`config.mk`:
```
export PLATFORM = ihp-sg13g2
export DESIGN_NAME = packet_unpack_flat
export DESIGN_NICKNAME = d
export VERILOG_FILES = /design/src/rtl/packet_unpack_pkg.sv /design/src/rtl/packet_unpack_if.sv /design/src/rtl/packet_unpack_shift_buf.sv /design/src/rtl/packet_unpack.sv /design/src/flat_wrapper.sv
export SDC_FILE = /design/constraint.sdc
export NUM_CORES = 1
export LEC_CHECK = 0
export BUFFER_PORTS_ARGS = -buffer_cell sg13g2_buf_2
export CAP_MARGIN = 40
export CORE_ASPECT_RATIO = 1.75
export CORE_MARGIN = 20
export CORE_UTILIZATION = 49
export CTS_CLUSTER_DIAMETER = 200
export DETAILED_ROUTE_END_ITERATION = 10
export GPL_ROUTABILITY_DRIVEN = 0
export GPL_TIMING_DRIVEN = 0
export PLACE_DENSITY = 0.82
export SLEW_MARGIN = 20
export SYNTH_ARGS = -nofsm -noshare
export SYNTH_HDL_FRONTEND = slang
export SYNTH_SLANG_ARGS = --single-unit
```
`constraint.sdc`:
```
create_clock -name clk -period 1.55 [get_ports clk]
set_input_delay 0.0775 -clock clk [delete_from_list [all_inputs] [get_ports clk]]
set_output_delay 0.0775 -clock clk [all_outputs]
set_load 0.02 [all_outputs]
```
`src/rtl/packet_unpack_pkg.sv`:
```
// packet_unpack_pkg: shared constants, flag state type and bits_in clamp for packet_unpack.
// Default geometry is 32-bit words to 7-bit symbols; CNT_W/BUF_W size the residue for that geometry.
package packet_unpack_pkg;
    localparam int IN_WIDTH_DEF  = 32;
    localparam int OUT_WIDTH_DEF = 7;
    localparam int CNT_W         = $clog2(IN_WIDTH_DEF + OUT_WIDTH_DEF);
    localparam int BUF_W         = IN_WIDTH_DEF + OUT_WIDTH_DEF - 1;

    typedef struct packed {
        logic in_pkt;
        logic sop_pend;
        logic eop_pend;
    } flags_t;

    // Valid bits carried by a word: full width unless an EOP word names a count in 1..width.
    function automatic int valid_bits(input logic eop, input int bits, input int width);
        return (!eop || bits == 0 || bits > width) ? width : bits;
    endfunction
endpackage

```
`src/rtl/packet_unpack_if.sv`:
```
// packet_unpack_if: word ingress and symbol egress signals of packet_unpack.
// slave is the unpacker side, master is the side that feeds words and accepts symbols.
interface packet_unpack_if import packet_unpack_pkg::*; #(
    parameter int IN_WIDTH  = IN_WIDTH_DEF,
    parameter int OUT_WIDTH = OUT_WIDTH_DEF,
    parameter int BITS_W    = $clog2(IN_WIDTH + 1)
);
    logic                 valid_in, ready_out, sop_in, eop_in;
    logic [IN_WIDTH-1:0]  data_in;
    logic [BITS_W-1:0]    bits_in;
    logic                 valid_out, ready_in, sop_out, eop_out, err_out;
    logic [OUT_WIDTH-1:0] data_out;

    modport master (
        output valid_in, data_in, sop_in, eop_in, bits_in, ready_in,
        input  ready_out, valid_out, data_out, sop_out, eop_out, err_out
    );
    modport slave (
        input  valid_in, data_in, sop_in, eop_in, bits_in, ready_in,
        output ready_out, valid_out, data_out, sop_out, eop_out, err_out
    );
endinterface

```
`src/rtl/packet_unpack_shift_buf.sv`:
```
// unpack_shift_buf: residue buffer plus valid-bit count for packet_unpack.
// Ports: clk, rst (async, active-high); clear_i drops the residue ahead of a load;
// load_i appends word_i (nbits_i valid bits, upper bits already zero) above the residue;
// shift_i retires one symbol; sym_o is the oldest symbol, cnt_o the residue bit count.
module unpack_shift_buf import packet_unpack_pkg::*; #(
    parameter int IN_WIDTH  = IN_WIDTH_DEF,
    parameter int OUT_WIDTH = OUT_WIDTH_DEF,
    parameter int CW        = CNT_W,
    parameter int BW        = BUF_W
) (
    input  logic                 clk,
    input  logic                 rst,
    input  logic                 clear_i,
    input  logic                 load_i,
    input  logic                 shift_i,
    input  logic [IN_WIDTH-1:0]  word_i,
    input  logic [CW-1:0]        nbits_i,
    output logic [OUT_WIDTH-1:0] sym_o,
    output logic [CW-1:0]        cnt_o
);
    logic [BW-1:0] sbuf_q, sbuf_d, base;
    logic [CW-1:0] cnt_q, cnt_d, cbase;

    // Bits above cnt are kept zero, so the final short symbol comes out zero-padded.
    always_comb begin
        base   = clear_i ? '0 : sbuf_q;
        cbase  = clear_i ? '0 : cnt_q;
        sbuf_d = load_i ? base | (BW'(word_i) << cbase) : shift_i ? sbuf_q >> OUT_WIDTH : sbuf_q;
        cnt_d  = load_i ? cbase + nbits_i
               : shift_i ? (cnt_q > CW'(OUT_WIDTH) ? cnt_q - CW'(OUT_WIDTH) : '0) : cnt_q;
    end

    always_ff @(posedge clk or posedge rst) begin
        if (rst) begin
            sbuf_q <= '0;
            cnt_q  <= '0;
        end else begin
            sbuf_q <= sbuf_d;
            cnt_q  <= cnt_d;
        end
    end

    assign sym_o = sbuf_q[OUT_WIDTH-1:0];
    assign cnt_o = cnt_q;
endmodule

```
`src/rtl/packet_unpack.sv`:
```
// packet_unpack: splits IN_WIDTH-bit packet words into OUT_WIDTH-bit symbols, LSB first, with framing checks.
// Ports: clk, rst (async, active-high); bus (packet_unpack_if.slave) carries the word input
// (valid_in/ready_out/data_in/sop_in/eop_in/bits_in) and symbol output
// (valid_out/ready_in/data_out/sop_out/eop_out) plus the one-cycle err_out pulse.
module packet_unpack import packet_unpack_pkg::*; #(
    parameter int IN_WIDTH  = IN_WIDTH_DEF,
    parameter int OUT_WIDTH = OUT_WIDTH_DEF
) (
    input logic            clk,
    input logic            rst,
    packet_unpack_if.slave bus
);
    localparam int CW = $clog2(IN_WIDTH + OUT_WIDTH);
    localparam int BW = IN_WIDTH + OUT_WIDTH - 1;

    flags_t               flg_q, flg_d;
    logic                 live_q, err_q;
    logic [CW-1:0]        cnt;
    logic [OUT_WIDTH-1:0] sym;
    logic [IN_WIDTH-1:0]  word;
    int                   nb;
    logic                 accept, xfer, load;

    always_comb begin
        nb   = valid_bits(bus.eop_in, int'(bus.bits_in), IN_WIDTH);
        word = bus.data_in & ({IN_WIDTH{1'b1}} >> (IN_WIDTH - nb));
    end

    // live_q holds ready_out low until the first clock after reset release.
    assign bus.ready_out = live_q & (cnt < CW'(OUT_WIDTH)) & ~flg_q.eop_pend;
    assign bus.valid_out = (cnt >= CW'(OUT_WIDTH)) | (flg_q.eop_pend & (cnt != '0));
    assign bus.data_out  = sym;
    assign bus.sop_out   = bus.valid_out & flg_q.sop_pend;
    assign bus.eop_out   = bus.valid_out & flg_q.eop_pend & (cnt <= CW'(OUT_WIDTH));
    assign bus.err_out   = err_q;

    assign accept = bus.valid_in & bus.ready_out;
    assign xfer   = bus.valid_out & bus.ready_in;
    // Words outside a packet are accepted but never loaded.
    assign load   = accept & (bus.sop_in | flg_q.in_pkt);

    always_comb begin
        flg_d = flg_q;
        if (load)
            flg_d = '{in_pkt: 1'b1, sop_pend: bus.sop_in | flg_q.sop_pend, eop_pend: bus.eop_in};
        else if (xfer)
            flg_d = '{in_pkt: flg_q.in_pkt & ~bus.eop_out, sop_pend: 1'b0,
                      eop_pend: flg_q.eop_pend & ~bus.eop_out};
    end

    always_ff @(posedge clk or posedge rst) begin
        if (rst) begin
            flg_q  <= '0;
            live_q <= 1'b0;
            err_q  <= 1'b0;
        end else begin
            flg_q  <= flg_d;
            live_q <= 1'b1;
            // SOP inside an open packet, or a non-SOP word outside one.
            err_q  <= accept & (bus.sop_in == flg_q.in_pkt);
        end
    end

    // A SOP word always restarts the residue, discarding any unfinished packet.
    unpack_shift_buf #(
        .IN_WIDTH (IN_WIDTH),
        .OUT_WIDTH(OUT_WIDTH),
        .CW       (CW),
        .BW       (BW)
    ) u_buf (
        .clk    (clk),
        .rst    (rst),
        .clear_i(accept & bus.sop_in),
        .load_i (load),
        .shift_i(xfer),
        .word_i (word),
        .nbits_i(CW'(nb)),
        .sym_o  (sym),
        .cnt_o  (cnt)
    );
endmodule

```
`src/flat_wrapper.sv`:
```
// flat-port wrapper written by rule: the top's interface ports become plain ports
module packet_unpack_flat import packet_unpack_pkg::*;
#(
    parameter int IN_WIDTH  = IN_WIDTH_DEF,
    parameter int OUT_WIDTH = OUT_WIDTH_DEF
)
  (clk, rst, bus_valid_in, bus_data_in, bus_sop_in, bus_eop_in, bus_bits_in, bus_ready_in, bus_ready_out, bus_valid_out, bus_data_out, bus_sop_out, bus_eop_out, bus_err_out);
  packet_unpack_if #(.IN_WIDTH(IN_WIDTH), .OUT_WIDTH(OUT_WIDTH)) bus_i ();
  input logic clk;
  input logic rst;
  input wire logic [$bits(bus_i.valid_in)-1:0] bus_valid_in;
  input wire logic [$bits(bus_i.data_in)-1:0] bus_data_in;
  input wire logic [$bits(bus_i.sop_in)-1:0] bus_sop_in;
  input wire logic [$bits(bus_i.eop_in)-1:0] bus_eop_in;
  input wire logic [$bits(bus_i.bits_in)-1:0] bus_bits_in;
  input wire logic [$bits(bus_i.ready_in)-1:0] bus_ready_in;
  output wire logic [$bits(bus_i.ready_out)-1:0] bus_ready_out;
  output wire logic [$bits(bus_i.valid_out)-1:0] bus_valid_out;
  output wire logic [$bits(bus_i.data_out)-1:0] bus_data_out;
  output wire logic [$bits(bus_i.sop_out)-1:0] bus_sop_out;
  output wire logic [$bits(bus_i.eop_out)-1:0] bus_eop_out;
  output wire logic [$bits(bus_i.err_out)-1:0] bus_err_out;
  assign bus_i.valid_in = bus_valid_in;
  assign bus_i.data_in = bus_data_in;
  assign bus_i.sop_in = bus_sop_in;
  assign bus_i.eop_in = bus_eop_in;
  assign bus_i.bits_in = bus_bits_in;
  assign bus_i.ready_in = bus_ready_in;
  assign bus_ready_out = bus_i.ready_out;
  assign bus_valid_out = bus_i.valid_out;
  assign bus_data_out = bus_i.data_out;
  assign bus_sop_out = bus_i.sop_out;
  assign bus_eop_out = bus_i.eop_out;
  assign bus_err_out = bus_i.err_out;
  packet_unpack #(.IN_WIDTH(IN_WIDTH), .OUT_WIDTH(OUT_WIDTH)) u_core (.clk(clk), .rst(rst), .bus(bus_i));
endmodule
```
`ihp-sg13g2_excerpts/config.mk`:
```
# Some lines of ihp-sg13g2/config.mk
# A value set with ?= is a default, which the design's own settings replace.
export DONT_USE_CELLS += \
sg13g2_lgcp_1 \
sg13g2_sighold \
sg13g2_slgcp_1 \
sg13g2_dfrbp_2
export IO_PLACER_V ?= Metal2
export IO_PLACER_H ?= Metal3
export MIN_ROUTING_LAYER    ?= Metal2
export MAX_ROUTING_LAYER    ?= Metal5
```
`ihp-sg13g2_excerpts/tech.lef`:
```
# Some lines of ihp-sg13g2/lef/sg13g2_tech.lef
LAYER Metal1
  TYPE ROUTING ;
  DIRECTION HORIZONTAL ;
  PITCH 0.42 ;
  WIDTH 0.16 ;
END Metal1
LAYER Metal2
  TYPE ROUTING ;
  DIRECTION VERTICAL ;
  PITCH 0.48 ;
  WIDTH 0.20 ;
END Metal2
LAYER Metal3
  TYPE ROUTING ;
  DIRECTION HORIZONTAL ;
  PITCH 0.42 ;
  WIDTH 0.20 ;
END Metal3
LAYER Metal4
  TYPE ROUTING ;
  DIRECTION VERTICAL ;
  PITCH 0.48 ;
  WIDTH 0.20 ;
END Metal4
LAYER Metal5
  TYPE ROUTING ;
  DIRECTION HORIZONTAL ;
  PITCH 0.42 ;
  WIDTH 0.20 ;
END Metal5
# Some lines of ihp-sg13g2/lef/sg13g2_stdcell.lef
SITE CoreSite
  CLASS CORE ;
  SIZE 0.48 BY 3.78 ;
END CoreSite
```
`ihp-sg13g2_excerpts/setRC.tcl`:
```
# Some lines of ihp-sg13g2/setRC.tcl
# Resistance in kohm and capacitance in pF, per um of wire. Final timing uses extracted values instead.
set_layer_rc -layer Metal2 -resistance 2.53519E-03 -capacitance 1.69121E-04
set_layer_rc -layer Metal3 -resistance 1.54329E-03 -capacitance 1.82832E-04
set_layer_rc -layer Metal4 -resistance 6.31424E-04 -capacitance 1.66454E-04
set_layer_rc -layer Metal5 -resistance 6.84051E-04 -capacitance 8.57431E-05
set_wire_rc -signal -resistance 2.07259E-03 -capacitance 1.73072E-04
set_wire_rc -clock -resistance 2.48603E-03 -capacitance 1.44812E-04
```
`ihp-sg13g2_excerpts/cells.lib`:
```
/* Parts of the Liberty data used for synthesis and timing (excerpt, values as in the source). It
   holds, for a selection of cell families, the type with the most instances after synthesis (run
   1). It also covers part of the worst setup path after synthesis (run 1). Some of that path's arcs
   have their delay table, in full. The other tables are samples, cut to their first index points.
   Everything else is left out. */
/* ihp-sg13g2/lib/sg13g2_stdcell_typ_1p20V_25C.lib */
library (sg13g2_stdcell_typ_1p20V_25C) {
  delay_model : table_lookup;
  capacitive_load_unit (1,pf);
  leakage_power_unit : "1pW";
  time_unit : "1ns";
  voltage_unit : "1V";
  nom_temperature : 25;
  nom_voltage : 1.2;
  operating_conditions (sg13g2_stdcell_typ_1p20V_25C) {
    process : 1;
    temperature : 25;
    voltage : 1.2;
  }
  lu_table_template (TIMING_DELAY_7x7ds1) {
    variable_1 : input_net_transition;
    variable_2 : total_output_net_capacitance;
  }
  power_lut_template (passive_POWER_7x1ds1) {
    variable_1 : input_transition_time;
  }
  cell (sg13g2_buf_2) {
    area : 9.072;
    pin (X) {
      direction : "output";
      function : "A";
      max_capacitance : 0.6;
      timing () {
        related_pin : "A";
        timing_sense : positive_unate;
        timing_type : combinational;
        cell_fall (TIMING_DELAY_7x7ds1) {
          index_1 ("0.0186, 0.0966, 0.174, 0.3294, 0.6408, 1.263, 2.5074");
          index_2 ("0.001, 0.0468, 0.078, 0.1296, 0.216, 0.36, 0.6");
          values ( \
            "0.0610477, 0.122568, 0.157706, 0.215185, 0.311077, 0.470558, 0.736255", \
            "0.0973287, 0.160149, 0.195372, 0.252816, 0.348678, 0.508213, 0.773823", \
            "0.121182, 0.185907, 0.221283, 0.278717, 0.374545, 0.533945, 0.799671", \
            "0.154834, 0.224317, 0.259635, 0.317004, 0.4127, 0.572011, 0.837483", \
            "0.200369, 0.278554, 0.314848, 0.371552, 0.466412, 0.625818, 0.890958", \
            "0.25536, 0.348347, 0.386094, 0.442896, 0.537948, 0.696205, 0.961124", \
            "0.323575, 0.436744, 0.478766, 0.539276, 0.635419, 0.794093, 1.05872" \
          );
        }
      }
    }
    pin (A) {
      direction : "input";
      capacitance : 0.00261926;
      rise_capacitance : 0.002663;
      fall_capacitance : 0.00257552;
    }
  }
  cell (sg13g2_dfrbpq_1) {
    area : 48.9888;
    cell_leakage_power : 510.516;
    pin (Q) {
      direction : "output";
      function : "IQ";
      max_capacitance : 0.3;
      timing () {
        related_pin : "CLK";
        timing_sense : non_unate;
        timing_type : rising_edge;
        cell_fall (TIMING_DELAY_7x7ds1) {
          index_1 ("0.0186, 0.0966, 0.174, 0.3294, 0.6408, 1.263, 2.5074");
          index_2 ("0.001, 0.0234, 0.039, 0.0648, 0.108, 0.18, 0.3");
          values ( \
            "0.154285, 0.209118, 0.243731, 0.300859, 0.396453, 0.555453, 0.820278", \
            "0.191894, 0.246853, 0.281603, 0.338701, 0.434144, 0.593605, 0.857955", \
            "0.217177, 0.272107, 0.306819, 0.363899, 0.459339, 0.618299, 0.883161", \
            "0.253708, 0.308658, 0.343414, 0.400468, 0.495945, 0.654813, 0.919667", \
            "0.304544, 0.359502, 0.394272, 0.451322, 0.546755, 0.705678, 0.97054", \
            "0.373717, 0.428682, 0.463415, 0.520528, 0.615938, 0.774976, 1.03977", \
            "0.460282, 0.51517, 0.549932, 0.607023, 0.702482, 0.861511, 1.12629" \
          );
        }
      }
    }
    pin (CLK) {
      direction : "input";
      capacitance : 0.00276968;
      rise_capacitance : 0.00296935;
      fall_capacitance : 0.00253673;
      internal_power () {
        rise_power (passive_POWER_7x1ds1) {
          index_1 ("0.0186, 0.0966, 0.174");
          values ( \
            "0.0110468, 0.0106605, 0.0106869" \
          );
        }
      }
    }
    pin (D) {
      direction : "input";
      capacitance : 0.00141962;
      rise_capacitance : 0.00140953;
      fall_capacitance : 0.00142972;
    }
    pin (RESET_B) {
      direction : "input";
      capacitance : 0.00508666;
      rise_capacitance : 0.00509659;
      fall_capacitance : 0.00507838;
    }
    ff (IQ,IQN) {
      clear : "RESET_B'";
      clocked_on : "CLK";
      next_state : "D";
    }
  }
  cell (sg13g2_mux2_1) {
    area : 18.144;
    cell_leakage_power : 246.339;
    pin (X) {
      direction : "output";
      function : "(!S*A0)+(S*A1)";
      max_capacitance : 0.3;
      timing () {
        related_pin : "A1";
        timing_sense : positive_unate;
        timing_type : combinational;
        cell_fall (TIMING_DELAY_7x7ds1) {
          index_1 ("0.0186, 0.0966, 0.174, 0.3294, 0.6408, 1.263, 2.5074");
          index_2 ("0.001, 0.0234, 0.039, 0.0648, 0.108, 0.18, 0.3");
          values ( \
            "0.0969935, 0.171768, 0.209285, 0.267736, 0.364094, 0.52397, 0.790293", \
            "0.128675, 0.204437, 0.242149, 0.300674, 0.397011, 0.557194, 0.823168", \
            "0.152699, 0.230586, 0.268573, 0.327502, 0.423945, 0.58401, 0.850178", \
            "0.188545, 0.271794, 0.310339, 0.370033, 0.467021, 0.627078, 0.893433", \
            "0.239042, 0.332715, 0.372456, 0.432614, 0.529993, 0.690466, 0.957403", \
            "0.306832, 0.41617, 0.459313, 0.521213, 0.618894, 0.779639, 1.04617", \
            "0.400154, 0.532625, 0.581955, 0.649399, 0.748703, 0.910653, 1.17651" \
          );
        }
      }
    }
    pin (A0) {
      direction : "input";
      capacitance : 0.00278055;
      rise_capacitance : 0.00282301;
      fall_capacitance : 0.00273808;
    }
    pin (A1) {
      direction : "input";
      capacitance : 0.00288461;
      rise_capacitance : 0.0029269;
      fall_capacitance : 0.00284232;
    }
    pin (S) {
      direction : "input";
      capacitance : 0.00505031;
      rise_capacitance : 0.00509659;
      fall_capacitance : 0.00500403;
    }
  }
  cell (sg13g2_nand2_1) {
    area : 7.2576;
    cell_leakage_power : 81.2456;
    pin (Y) {
      direction : "output";
      function : "!(A*B)";
      max_capacitance : 0.3;
    }
    pin (A) {
      direction : "input";
      capacitance : 0.00288593;
      rise_capacitance : 0.00292764;
      fall_capacitance : 0.00284422;
    }
    pin (B) {
      direction : "input";
      capacitance : 0.00297812;
      rise_capacitance : 0.00309603;
      fall_capacitance : 0.0028602;
    }
  }
  cell (sg13g2_o21ai_1) {
    area : 9.072;
    cell_leakage_power : 126.64;
    pin (Y) {
      direction : "output";
      function : "!((A1+A2)*B1)";
      max_capacitance : 0.3;
    }
    pin (A1) {
      direction : "input";
      capacitance : 0.00337155;
      rise_capacitance : 0.00346418;
      fall_capacitance : 0.00327892;
    }
    pin (A2) {
      direction : "input";
      capacitance : 0.0033406;
      rise_capacitance : 0.00352754;
      fall_capacitance : 0.00315366;
    }
    pin (B1) {
      direction : "input";
      capacitance : 0.00320963;
      rise_capacitance : 0.00329962;
      fall_capacitance : 0.00311964;
    }
  }
}
```
After elaboration in Yosys (flattened, before gate mapping)
Cells that the tools add are included.

Bits in registers: 49. Bits of input ports: 44. Output and inout port bits: 12. Word-level logic and storage cells: 54.

$add $sub $neg: 3. Order comparisons: 5. Equality and inequality tests: 1. Shift operators: 2. Multiplexer cells: 10. Bitwise operators: 20. Reductions and logical operators: 6.

Operators with widths (number): 38-bit 2-to-1 mux (3); 38-bit bitwise OR (1); 32-bit by 6-bit << shifter with 38-bit output (1); 32-bit AND (1); 32-bit by 32-bit >> shifter with 32-bit output, first input constant (1); 7-bit by 32-bit subtractor with 32-bit output, first input constant (1); 6-bit 2-to-1 mux (5); 1-bit AND (13); 6-bit adder (1); 6-bit by 3-bit greater-or-equal comparator with 1-bit output, second input constant (1); 6-bit by 3-bit > comparator with 1-bit output, second input constant (1); 6-bit > comparator, second input constant (1); 6-bit by 3-bit less-or-equal comparator with 1-bit output, second input constant (1); 6-bit zero test (1); 6-bit by 3-bit less-than comparator with 1-bit output, second input constant (1); 3-bit 2-to-1 mux (2); 6-bit nonzero test (1); 6-bit by 3-bit subtractor with 6-bit output, second input constant (1); 1-bit bitwise OR (3); 1-bit logical OR (2); 1-bit inverter (2); 2-bit nonzero test (1); 1-bit equality test (1); 1-bit zero test (1).

Longest topological paths before layout
Gate-level depths: netlist (run 1).

Depth in word-level cells: 10. Depth in mapped cells: 11.

Hierarchy
Synthesis (run 1) repeated with hierarchy kept, for this count alone.

Cells, all modules: 807. Area, all modules: 10855.5 µm².

Modules (own cells, without submodules): unpack_shift_buf (times used 1, cells an instance 667, area an instance 9349.6 µm², sequential area each 2155.5 µm²); packet_unpack (times used 1, cells an instance 140, area an instance 1505.9 µm², sequential area each 244.9 µm²).

Worst setup path after synthesis (run 1)
OpenSTA, ideal clock, no wires.

Kind: register -> register. From: register u_core.u_buf.cnt_q[5] (netlist: u_core.u_buf.cnt_o[5]). To: register u_core.u_buf.sbuf_q[29]. Data arrival time: 1374 ps. Path slack: 54 ps. Cell stages (with the launch flop): 12. Path buffers: 4. Clock period less this slack: 1496 ps. Cell sequence: dfrbpq_1 -> buf_8 -> nor3_2 -> nand4_1 -> buf_2 -> nand2_1 -> buf_8 -> buf_8 -> mux2_1 -> mux2_1 -> a221oi_1 -> nand2_1.

Cells in the longest elaborated chain, start to end: 9. Elaborated cells on any way between the ends: 17. Classes of those cells: order compare (2); shift (1); mux (3); bitwise (9); reduce/logical (2).

Ends and longest elaborated chain: from (decl) (line packet_unpack_shift_buf.sv:22) `logic [CW-1:0] cnt_q, cnt_d, cbase;`; from (signal assigned) (line packet_unpack_shift_buf.sv:39) `cnt_q <= cnt_d;`; 6-bit by 3-bit less-than comparator with 1-bit output (line packet_unpack.sv:30) `assign bus.ready_out = live_q & (cnt < CW'(OUT_WIDTH)) & ~flg_q.eop_pend;`; 1-bit AND (2 in series) (line packet_unpack.sv:30); 1-bit AND (line packet_unpack.sv:37) `assign accept = bus.valid_in & bus.ready_out;`; 1-bit AND (line packet_unpack.sv:73) `.clear_i(accept & bus.sop_in),`; 6-bit 2-to-1 mux (line packet_unpack_shift_buf.sv:27) `cbase = clear_i ? '0 : cnt_q;`; 32-bit by 6-bit << shifter with 38-bit output (line packet_unpack_shift_buf.sv:28) `sbuf_d = load_i ? base | (BW'(word_i) << cbase) : shift_i ? sbuf_q >> OUT_WIDTH : sbuf_q;`; 38-bit bitwise OR (line packet_unpack_shift_buf.sv:28); 38-bit 2-to-1 mux (line packet_unpack_shift_buf.sv:28); to (signal assigned) (line packet_unpack_shift_buf.sv:38) `sbuf_q <= sbuf_d;`; to (decl) (line packet_unpack_shift_buf.sv:21) `logic [BW-1:0] sbuf_q, sbuf_d, base;`.

Parallel ways exist; a longest one is shown, timed or not. A chain may end at the register's enable or synchronous reset.

Final worst setup path (run 1)
From: register u_core.u_buf.cnt_q[5] (netlist: u_core.u_buf.cnt_o[5]). To: register u_core.u_buf.sbuf_q[15].

Same word-level chain as after synthesis.

Use of the excerpt's cells after synthesis (run 1)
Cells by type: o21ai_1 (number 79, area 716.7 µm²); nand2_1 (number 52, area 377.4 µm²); dfrbpq_1 (number 49, area 2400.5 µm²); mux2_1 (number 40, area 725.8 µm²); buf_2 (number 16, area 145.2 µm²); types not in the excerpt (28) (number 368, area 3818.5 µm²); total (number 604, area 8183.9 µm²).

Worst setup path after synthesis (run 1), arc by arc
OpenSTA, ideal clock, no wires.

Kind: register -> register. Clock arrival at the launching flip-flop: 0.0000 ns.

Arcs: dfrbpq_1 (timing arc CLK->Q, edges rise->fall, slew at the input 0.0000 ns, load 0.0084 pF, arc delay 0.1635 ns); buf_8 (timing arc A->X, edges fall->fall, slew at the input 0.0358 ns, load 0.0228 pF, arc delay 0.0790 ns); nor3_2 (timing arc A->Y, edges fall->rise, slew at the input 0.0247 ns, load 0.0265 pF, arc delay 0.1860 ns); nand4_1 (timing arc A->Y, edges rise->fall, slew at the input 0.1994 ns, load 0.0026 pF, arc delay 0.1206 ns); buf_2 (timing arc A->X, edges fall->fall, slew at the input 0.0953 ns, load 0.0130 pF, arc delay 0.1132 ns); nand2_1 (timing arc B->Y, edges fall->rise, slew at the input 0.0354 ns, load 0.0087 pF, arc delay 0.0553 ns); buf_8 (timing arc A->X, edges rise->rise, slew at the input 0.0598 ns, load 0.0368 pF, arc delay 0.0900 ns); buf_8 (timing arc A->X, edges rise->rise, slew at the input 0.0334 ns, load 0.0678 pF, arc delay 0.0893 ns); mux2_1 (timing arc S->X, edges rise->fall, slew at the input 0.0472 ns, load 0.0028 pF, arc delay 0.1563 ns); mux2_1 (timing arc A1->X, edges fall->fall, slew at the input 0.0369 ns, load 0.0060 pF, arc delay 0.1212 ns); a221oi_1 (timing arc B2->Y, edges fall->rise, slew at the input 0.0442 ns, load 0.0031 pF, arc delay 0.1355 ns); nand2_1 (timing arc B->Y, edges rise->fall, slew at the input 0.1097 ns, load 0.0014 pF, arc delay 0.0642 ns).

Data arrival time: 1.3739 ns. Data required time: 1.4280 ns. Path slack: 0.0541 ns.

==> impl_metrics.ini, run 1 <==
[status]
outcome = finished, violations left
failed_checks = setup timing

[clock_tree]
path_clk_slew_ns = 0.03
cts_root_buffer = buf_8
cts_tree = done
htree_num_levels = 3
clock_sinks = 49
cts-buffers-inserted = 9
clk_latency_ns = 0.18
clk_path_buf_depth = 2

[sta]
slew_viol_final = 0
fin_crit_ns = 1.72
drv_fanout = 0
fmax_ghz = 0.580
slew_headroom_pct = 85.6
period_share_pct = 111
finalClockSkew_ns = 0.00596
hold_violations = 0
final-setup-viol-count = 40
worst_slack_ns = -0.173
grt_setup_unrepaired = yes
tightest_slew_ns = 0.362

[synthesis]
synth_cell_type_count = 33
ys_seq_elements = 49
yosys.area.top_type = dfrbpq_1
synth-compound-area-share_pct = 19.8
seq_area_frac_synth_pct = 29.3
syn_avg_cell_area_um2 = 13.6
netlist.area_leader.share_pct = 29.3
synth_comb_area_leader = simple AND/OR/NAND/NOR gates
syn_inst = 604
syn-cell-area_um2 = 8180
yosys.area_share.simple_pct = 27.9
synthesis.nets = 648
synthTopCellsByArea = dfrbpq_1, mux2_1, o21ai_1
synthMuxAreaShare_pct = 12.6
synth_xor_area_share_pct = 0.887
yosysWarnings = 1

[pwr]
power_frac_clock_pct = 8.6
power_per_cell_area_nw_per_um2 = 802
internal_power_mw = 5.73
power_switching_mw = 3.39
seqPwrFrac_pct = 28.3
p_comb_share_pct = 63.1
switching_share_pct = 37.2
p_leak_nw = 426
vdd_drop_max_v = 0.00893

[min_path]
worstHoldEndpoint = u_core.bus.err_out
holdPathStages = 3
hp-start = bus_sop_in
hold_class = in2reg

[place]
port_buffers = 53
place_ws_ns = -0.899
place_area_um2 = 9060
dp_hpwl_um = 20700

[final_layout]
regArea_um2 = 2410
n_fill_cell = 658
syn_to_final_growth_pct = 39.0
antennaDiodeCount = 0
finish.instance_area_um2 = 11400
fin_nets = 854
drive_gt1_share_pct = 26.3
multiInputGateArea_um2 = 5170

[die]
core_area_um2 = 16200
fp.dieH_um = 211
die-area_um2 = 29100
start_util_pct = 50.5
io_pins = 56
chipWidth_um = 138
row_count = 44
taps = 0

[worst_setup_path]
ff2ff_setup_slack_ns = -0.17
critPathKind = reg2reg
reg2reg_from = u_core.u_buf.cnt_o[5]
cp_max_fo = 7
crit_path_start_kind = register
ff2ff_path_depth = 12
worstPathArrival_ns = 1.77
cp_data_required_time_ns = 1.60
reg2reg_to = u_core.u_buf.sbuf_q[15]
worst_setup_path_end_kind = register

[routing]
wl_metal2_um = 13200
routed_wl_um = 32900
drt-pass1-iter-count = 5
wl_per_cell_um = 40.4
remaining_drc_errors = 0
ant_nets = 0
viasPerCell = 8.13
wl_metal4_um = 8740
drtIter0Drc = 917
route.metal3.wl_um = 10800
num_vias = 6629

[global_route]
grt_max_degree = 9
antenna_found_initial = 0
grt_overflow = 0
track_usage_pct = 12.5
grt_first_pass_wirelength_um = 39900
grt_pass1_vias = 5491

[run]
drv_cap = 0
-- synth_stat cells --
master and n:
a21o_1 9, tiehi 1, mux2_1 40, nand3b_1 8, or4_1 3, buf_8 4, nand2b_1 12, nand3_1 34
nand4_1 21, buf_2 16, dfrbpq_1 49, o21ai_1 79, a21oi_1 35, a22oi_1 22, or3_1 3, and4_1 1
nor2b_1 5, nor3_1 11, mux4_1 8, or2_1 21, buf_4 9, and2_1 18, nor3_2 1, nor2_2 3
inv_1 27, buf_1 35, and3_1 19, nor2_1 36, a221oi_1 16, xor2_1 2, nand2_1 52, xnor2_1 3
nor4_1 1
-- kinds of logic (layout without fill, tap and decap cells) --
logic type,after synthesis,in the layout
xor gates and xnor gates,5,5
DFF,49,49
other,1,1
AOI/OAI and AO/OA,161,161
and+or+nand+nor,249,249
muxes,48,48
buffers and inverters,91,302
-- area by class of cell --
class                   count  share of cell area [%]
clock buffers               9                    1.87
inverters                  27                    1.32
clock inverters             7                   0.335
flip-flops and latches     49                    21.2
tie cells                   1                  0.0638
multi-input cells         463                    45.4
plain buffers              55                    6.52
repair buffers            204                    23.3
-- stage by stage --
stage / std cells / TNS [ns] / power, mW / utilization (%) / hold WS, ns
6_report: 815 / -3.09 / 9.13 / 70.2 / 0.148
5_1_grt: 815 / -5.63 / 9.35 / 70.2 / 0.131
4_1_cts: 764 / -0.387 / 7.65 / 63.3 / 0.121
3_5_place_dp: 712 / -23.47 / 6.09 / 55.9 / 0.284
3_3_place_gp: 657 / -7.56 / 5.82 / 53.5 / 0.276
2_1_floorplan: 604 / 0 / 4.99 / - / 0.194
-- routing by layer --
layer | global-route usage, % | vias to the layer above | part of all wire, %
Metal1 | - | 2631 | -
Metal2 | 33.1 | 3020 | 40
Metal3 | 13.8 | 908 | 33
Metal4 | 6.60 | 70 | 27
Metal5 | 0 | - | 0.78
-- worst max-delay path, cell delays in order (launching register included) --
cell,delay [ns]
dfrbpq_2,0.20
nor3_2,0.13
buf_8,0.11
nand4_1,0.10
buf_4,0.13
nand2_2,0.04
buf_8,0.09
buf_1,0.10
buf_8,0.08
mux2_1,0.18
buf_2,0.11
mux4_1,0.22
o21ai_1,0.10
-- repair_timing --
item / in CTS / in global routing
setup endpoints to repair: 46 / 45
hold buffers: 0 / 0
setup buffers: 42 / 55
pin swaps: 33 / 53
gates resized for setup: 124 / 99
-- sequential cells by signal, summed over array words and instances, names as in the netlist --
name                 flops
u_core.u_buf.sbuf_q     38
u_core.u_buf.cnt_o       6
u_core.flg_q             3
u_core.bus.err_out       1
u_core.live_q            1
-- cell usage in the layout (no fill, tap or decap), types with 12 or more instances in the layout --
cell type	n
a21oi_1	25
a221oi_1	16
a22oi_1	22
and2_1	16
and3_1	18
buf_1	104
buf_16	16
buf_2	87
buf_8	50
dfrbpq_1	44
inv_1	32
mux2_1	36
nand2_1	44
nand3_1	34
nand4_1	21
nor2_1	27
nor2_2	12
o21ai_1	79
or2_1	21
-- power groups by stage --
stage                     combinational, mW  clock [mW]  sequential [mW]
after detailed placement               3.55           0             2.54
after global placement                 3.29           0             2.53
after global routing                   5.91       0.835             2.60
after floorplan                        2.51           0             2.49
final                                  5.76       0.787             2.58
after CTS                              4.32       0.767             2.56
-- worst max-delay path by stage --
stage	startpoint	end	slack [ns]	cells past startpoint
2_1_floorplan	u_core.u_buf.cnt_o[5]	u_core.u_buf.sbuf_q[29]	0.05	11
3_3_place_gp	u_core.u_buf.cnt_o[5]	u_core.u_buf.sbuf_q[14]	-0.28	11
3_5_place_dp	u_core.u_buf.cnt_o[5]	u_core.u_buf.sbuf_q[27]	-0.90	15
4_1_cts	u_core.u_buf.cnt_o[5]	u_core.u_buf.sbuf_q[14]	-0.06	14
5_1_grt	u_core.u_buf.cnt_o[4]	u_core.u_buf.sbuf_q[12]	-0.24	12
6_report	u_core.u_buf.cnt_o[5]	u_core.u_buf.sbuf_q[15]	-0.17	12
Power figures use the tool's default switching activity.
==> inputs of run 2 (changes only) <==
--- a/config.mk
+++ b/config.mk
@@ -14,8 +14,9 @@
 export DETAILED_ROUTE_END_ITERATION = 10
 export GPL_ROUTABILITY_DRIVEN = 0
 export GPL_TIMING_DRIVEN = 0
-export PLACE_DENSITY = 0.82
+export PLACE_DENSITY = 0.81
 export SLEW_MARGIN = 20
 export SYNTH_ARGS = -nofsm -noshare
 export SYNTH_HDL_FRONTEND = slang
+export SYNTH_HIERARCHICAL = 1
 export SYNTH_SLANG_ARGS = --single-unit
==> run 2 against run 1 <==
- the run still ends with setup timing unresolved
- sequential power grew 9.7%
- sequential share of layout area down 5.5 points
- clock power grew 0.9%
- non-clock buffer count rose by 96
- count of clock-buffer cells in the layout stayed put
- global-route usage is 2.7 points higher
- synthesized area increased by 33%
- flip-flop and latch count is the same
- largest cell class unchanged
- highest routed layer unchanged
==> impl_metrics.ini, run 2 <==
[status]
outcome = finished, violations left
failed_checks = setup timing

[worst_setup_path]
cp_max_fo = 7
critPathKind = reg2reg
cp_data_required_time_ns = 1.56
cp_common_cell = a221oi_1
reg2reg_from = u_core/flg_q[0]
slowest_delay_ns = 0.23
reg2reg_to = u_core/u_buf/sbuf_q[20]
critPathLaunch = u_core/flg_q[0]
worstPathArrival_ns = 2.11
ff2ff_setup_slack_ns = -0.54
cpMaxStageDelayCell = and3_2
ff2ff_path_depth = 13
worst_setup_path_end_kind = register
crit_path_start_kind = register
path_cells = nand2b_2 -> nor4_2 -> buf_4 -> buf_1 -> buf_8 -> nand2b_2 -> buf_8 -> buf_16 -> nor3_2 -> a221oi_1 -> and3_2 -> a221oi_1 -> a221oi_1

[pwr]
seqPwrFrac_pct = 22.2
internal_power_mw = 7.35
power_switching_mw = 5.41
vdd_drop_max_v = 0.0148
power.total_mw = 12.8
switching_share_pct = 42.4
power_per_cell_area_nw_per_um2 = 831
p_leak_nw = 557
p_comb_share_pct = 71.6
power_frac_clock_pct = 6.2

[min_path]
holdPathStages = 2
hp-start = bus_ready_in
worstHoldEndpoint = u_core/flg_q[2]
hold_class = in2reg

[sta]
slew_viol_final = 0
final-setup-viol-count = 44
finalClockSkew_ns = 0.00606
fin_crit_ns = 2.09
tightest_slew_ns = 0.418
period_share_pct = 135
drv_fanout = 0
fmax_ghz = 0.477
grt_setup_unrepaired = yes
slew_headroom_pct = 83.3
worst_slack_ns = -0.545
fin_tns_setup_ns = -16.75
hold_violations = 0

[final_layout]
drive_gt1_share_pct = 27.0
syn_to_final_growth_pct = 41.4
layoutNonFillerInstCount = 1095
largest_register = u_core/u_buf/sbuf_q
antennaDiodeCount = 0
final_core_util_pct = 70.9
largest_reg_flops = 38
layout_commonest_cell = buf_1
fin_nets = 1134
final_cell_mix = buf_1, buf_2, o21ai_1

[routing]
route.metal3.wl_um = 14200
ant_nets = 0
top_layer_used = Metal5
routed_wl_um = 46200
wl_per_cell_um = 42.2
wl_metal2_um = 17400
remaining_drc_errors = 0
drt-pass1-iter-count = 8
viasPerCell = 8.46
num_vias = 9266
drtIter0Drc = 1472
wl_metal4_um = 14000

[synthesis]
syn-cell-area_um2 = 10900
synth_common_cells = o21ai_1, mux2_1, nor2_1
syn_avg_cell_area_um2 = 13.5
syn_inst = 807
synth_most_common_cell = o21ai_1
netlist.area_leader.share_pct = 22.1
ys.flop_type = dfrbpq_1
yosysWarnings = 5
synth_cell_type_count = 40
synthTopCellsByArea = dfrbpq_1, mux2_1, mux4_1
ys_seq_elements = 49
seq_area_frac_synth_pct = 22.1
yosys.area.top_type = dfrbpq_1
synthesis.nets = 851

[global_route]
grt_first_pass_wirelength_um = 59900
track_usage_pct = 15.2
grt_max_degree = 9
grt_pass1_vias = 7845
grt_overflow = 0
antenna_found_initial = 0

[clock_tree]
clk_path_buf_depth = 2
clock_sinks = 49
path_clk_slew_ns = 0.04
htree_num_levels = 3
clk_latency_ns = 0.18
cts_tree = done
cts_hold_buffers = 0
cts_root_buffer = buf_8
cts-buffers-inserted = 9

[die]
row_count = 51
start_util_pct = 50.1
fp.dieH_um = 237
chipWidth_um = 153
io_pins = 56
die-area_um2 = 36100
taps = 0
core_area_um2 = 21700

[place]
place_ws_ns = -1.08
port_buffers = 51
place_inst = 931
dp_hpwl_um = 29500

[run]
drv_cap = 0
==> run 2: changes by cell type after synthesis, moves of 19 or more <==
cell and delta:
a22oi_1 +28, mux2_1 +25, nor2_1 +25, nand2b_1 +23
inv_1 +19, nor3_1 +19
==> run 2: area by class of cell <==
cell class	instances	area [um2]
Multi-Input combinational cell	626	7630
Fill cell	907	6300
Timing Repair Buffer	279	3590
Sequential cell	49	2410
Buffer	76	1180
Inverter	48	285
Clock buffer	9	212
Clock inverter	7	38.1
Tie cell	1	7.26
==> run 2: stage by stage <==
stage	cell area (um2)	hold slack, ns
finish	15400	0.0653
floorplan	10900	0.150
global placement	11400	0.229
global route	15400	0.0516
CTS	14700	0.0476
detailed placement	11900	0.241
==> run 2: power by group through the flow <==
stage	clock [mW]	sequential, mW	combinational, mW
floorplan	0	2.70	4.39
global placement	0	2.78	5.71
detailed placement	0	2.80	6.15
CTS	0.781	2.79	7.65
global route	0.837	2.87	9.31
finish	0.794	2.83	9.14
==> run 2: how the worst max path moves through the flow <==
| stage | cells after the start | end | slack [ns] |
|---|---|---|---|
| after floorplan | 11 | u_core/u_buf/sbuf_q[32] | -0.13 |
| after global placement | 11 | u_core/u_buf/sbuf_q[32] | -0.60 |
| after detailed placement | 13 | u_core/u_buf/sbuf_q[31] | -1.08 |
| after CTS | 13 | u_core/u_buf/sbuf_q[33] | -0.38 |
| after global routing | 13 | u_core/u_buf/sbuf_q[20] | -0.61 |
| final | 13 | u_core/u_buf/sbuf_q[20] | -0.54 |
==> run 2: cells by family after synthesis <==
family | count (synthesis) | synth area share (%)
XOR/XNOR | 10 | 1.34
AO/OA/AOI/OAI | 206 | 19.6
multiplexers | 89 | 19.1
other | 1 | 0.0669
flip-flops | 49 | 22.1
AND/OR/NAND/NOR | 321 | 27.3
buffers and inverters | 131 | 10.5
==> run 2: routing by layer <==
layer   global-route usage, %  vias up
Metal4                   10.3      176
Metal1                      -     3577
Metal2                   39.2     4172
Metal5                      0        -
Metal3                   15.9     1341
==> run 2: critical path: cells and delay by family, from the launching register on <==
| kind | cells | cell delay, ns |
|---|---|---|
| and+or+nand+nor | 5 | 0.68 |
| AOI/OAI and AO/OA | 3 | 0.51 |
| DFF | 1 | 0.20 |
| buffers and inverters | 5 | 0.53 |
==> run 2: timing repair <==
| item | in CTS | in global routing |
|---|---|---|
| setup buffers | 123 | 46 |
| hold endpoints to repair | 0 | 0 |
| resized for setup | 222 | 79 |
| setup endpoints to repair | 44 | 46 |
| pin swaps | 56 | 69 |
==> inputs of run 3 (changes only) <==
--- a/config.mk
+++ b/config.mk
@@ -5,6 +5,8 @@
 export SDC_FILE = /design/constraint.sdc
 export NUM_CORES = 1
 export LEC_CHECK = 0
+export ABC_AREA = 1
+export ABC_CLOCK_PERIOD_IN_PS = 1550
 export BUFFER_PORTS_ARGS = -buffer_cell sg13g2_buf_2
 export CAP_MARGIN = 40
 export CORE_ASPECT_RATIO = 1.75
==> run 3 against run 2 <==
- the run still ends with setup timing unresolved
- worst setup slack got worse by 0.34 ns
- non-clock buffer count is 69 lower
- die area fell by 8.0%
- first-iteration DRC count shrank 32%
- critical path type unchanged
- largest power group unchanged
- highest routed layer unchanged
==> impl_metrics.ini, run 3 <==
[die]
io_pins = 56
core_area_um2 = 19200
row_count = 48
taps = 0
start_util_pct = 50.7
die-area_um2 = 33200
fp.dieH_um = 227
chipWidth_um = 147

[sta]
fmax_ghz = 0.410
slew_viol_final = 0
tightest_slew_ns = 0.320
worst_slack_ns = -0.889
grt_setup_unrepaired = yes
final-setup-viol-count = 46
fin_crit_ns = 2.44
fin_tns_setup_ns = -30.78
drv_fanout = 0
hold_violations = 0
period_share_pct = 157
finalClockSkew_ns = 0.0112
slew_headroom_pct = 87.2

[worst_setup_path]
path_cells = nor3_2 -> inv_2 -> nor2b_2 -> nand3_1 -> inv_2 -> nand2_2 -> nor2_2 -> buf_2 -> buf_8 -> buf_8 -> buf_8 -> nor2_2 -> buf_8 -> o21ai_1 -> buf_1 -> nand2_2 -> nand3_1 -> nand3_1 -> buf_4 -> nand3_1 -> nand2_1 -> o21ai_1 -> nand2_1
cp_data_required_time_ns = 1.59
cpMaxStageDelayCell = dfrbpq_2
cp_max_fo = 7
crit_path_start_kind = register
worst_setup_path_end_kind = register
critPathKind = reg2reg
ff2ff_path_depth = 23
worst-path-stages = 23
worstPathArrival_ns = 2.48
slowest_delay_ns = 0.20
crit_buf_inv = 9
critical-path-top-delay-family = simple AND/OR/NAND/NOR gates

[pwr]
power.total_mw = 9.73
seqPwrFrac_pct = 24.0
internal_power_mw = 5.30
vdd_drop_max_v = 0.0142
power_switching_mw = 4.44
p_leak_nw = 491
p_comb_share_pct = 67.8
switching_share_pct = 45.6
power_per_cell_area_nw_per_um2 = 751
power_frac_clock_pct = 8.2

[routing]
num_vias = 8188
drtIter0Drc = 1007
viasPerCell = 7.00
wl_per_cell_um = 29.8
routed_wl_um = 34900
ant_nets = 0
remaining_drc_errors = 0
drt-pass1-iter-count = 5

[synthesis]
synth_common_cells = nand2_1, nand3_1, a21oi_1, inv_1, o21ai_1
synth_most_common_cell = nand2_1
syn_inst = 932
ys.flop_type = dfrbpq_1
synth_cell_type_count = 31
syn-cell-area_um2 = 9750
synthesis.nets = 976
syn_avg_cell_area_um2 = 10.5
synthTopCellsByArea = dfrbpq_1, nand2_1, nand3_1
yosys.area.top_type = dfrbpq_1
yosysWarnings = 5
netlist.area_leader.share_pct = 24.6
seq_area_frac_synth_pct = 24.6
ys_seq_elements = 49

[place]
place_inst = 1046
place_ws_ns = -1.06
port_buffers = 55
dp_hpwl_um = 24500

[global_route]
grt_max_degree = 9
grt_pass1_vias = 7365
grt_first_pass_wirelength_um = 50800
grt_overflow = 0
track_usage_pct = 13.9
antenna_found_initial = 0

[status]
outcome = finished, violations left
failed_checks = setup timing

[clock_tree]
clk_path_buf_depth = 2
path_clk_slew_ns = 0.04
clk_latency_ns = 0.19
cts_root_buffer = buf_8
htree_num_levels = 3
cts-buffers-inserted = 9
cts_hold_buffers = 0
cts_tree = done
clock_sinks = 49

[final_layout]
n_fill_cell = 964
largest_reg_flops = 38
syn_to_final_growth_pct = 32.9
final_cell_mix = nand2_1, nand3_1, buf_1
layoutNonFillerInstCount = 1170
fin_nets = 1209
layout_commonest_cell = nand2_1
largest_register = u_core/u_buf/sbuf_q
drive_gt1_share_pct = 23.9
antennaDiodeCount = 0

[min_path]
holdPathStages = 3
hold_class = in2reg

[run]
drv_cap = 0
run 3: cell count changes in the layout (fill, tap and decap cells not counted), sizes merged, moves of 22 or more:
cell	delta
buf	-69
a221oi	-22
a22oi	-42
mux4	-23
inv	+45
mux2	-66
nand2	+201
nand3	+132
a21oi	+40
run 3: power by group through the flow:
stage / sequential [mW] / clock (mW) / combinational [mW]
final: 2.33 / 0.799 / 6.60
after detailed placement: 2.33 / 0 / 4.64
after floorplan: 2.27 / 0 / 3.24
after global placement: 2.33 / 0 / 4.35
after CTS: 2.31 / 0.782 / 5.74
after global routing: 2.35 / 0.850 / 6.95
run 3: path summary, 6_finish.rpt:
check / startpoint / end / slack [ns]
worst max-delay path: u_core/u_buf/cnt_o[5] / u_core/u_buf/sbuf_q[35] / -0.89
worst min-delay path: bus_sop_in / u_core/bus.err_out / 0.12
worst max register to register: u_core/u_buf/cnt_o[5] / u_core/u_buf/sbuf_q[35] / -0.89
worst min register to register: u_core/u_buf/sbuf_q[33] / u_core/u_buf/sbuf_q[33] / 0.30
max in group asynchronous: rst / u_core/u_buf/sbuf_q[10] / 0.79
min in group asynchronous: rst / u_core/live_q / 0.28
run 3: logic make-up (layout without fill, tap and decap cells):
logic type	count (synthesis)	count (layout)	share of synthesized area, %
AO/OA/AOI/OAI	174	174	16.8
XOR/XNOR	4	4	0.595
buffers and inverters	157	395	11.9
flip-flops	49	49	24.6
other	1	1	0.0744
AND/OR/NAND/NOR	547	547	46.0
run 3: final cells by class:
cell class | instances | area [um2] | area share, %
Sequential cell | 49 | 2410 | 18.6
Clock buffer | 9 | 212 | 1.64
Multi-Input combinational cell | 725 | 6540 | 50.4
Clock inverter | 7 | 38.1 | 0.294
Timing Repair Buffer | 225 | 2450 | 18.9
Tie cell | 1 | 7.26 | 0.0560
Inverter | 93 | 548 | 4.23
Buffer | 61 | 762 | 5.88
run 3: layer usage:
metal / GRT usage (%) / vias to the layer above / wire [um]
Metal4: 9.29 / 45 / 9830
Metal3: 14.4 / 960 / 10700
Metal2: 35.6 / 3619 / 14200
Metal1: - / 3564 / -
Metal5: 0 / - / 109
run 3: per-stage QoR:
| step | hold WS [ns] | util (%) | cell area, um2 |
|---|---|---|---|
| floorplan | 0.175 | - | 9840 |
| global route | 0.116 | 67.3 | 13000 |
| CTS | 0.0837 | 65.5 | 12600 |
| finish | 0.120 | 67.3 | 13000 |
| detailed placement | 0.262 | 55.9 | 10800 |
| global placement | 0.254 | 53.7 | 10300 |
run 3: tightest hold or removal path: cells and delay by family:
kind | cells | cell delay, ns
simple gates | 1 | 0.05
buf+inv | 1 | 0.07
compound gates | 1 | 0.07
run 3: what timing repair did:
item | 4_1_cts | 5_1_grt
setup buffers | 128 | 39
endpoints found under the setup margin | 44 | 51
gates cloned | 0 | 0
endpoints found under the hold margin | 0 | 0
pin swaps | 63 | 79
resized for setup | 139 | 91
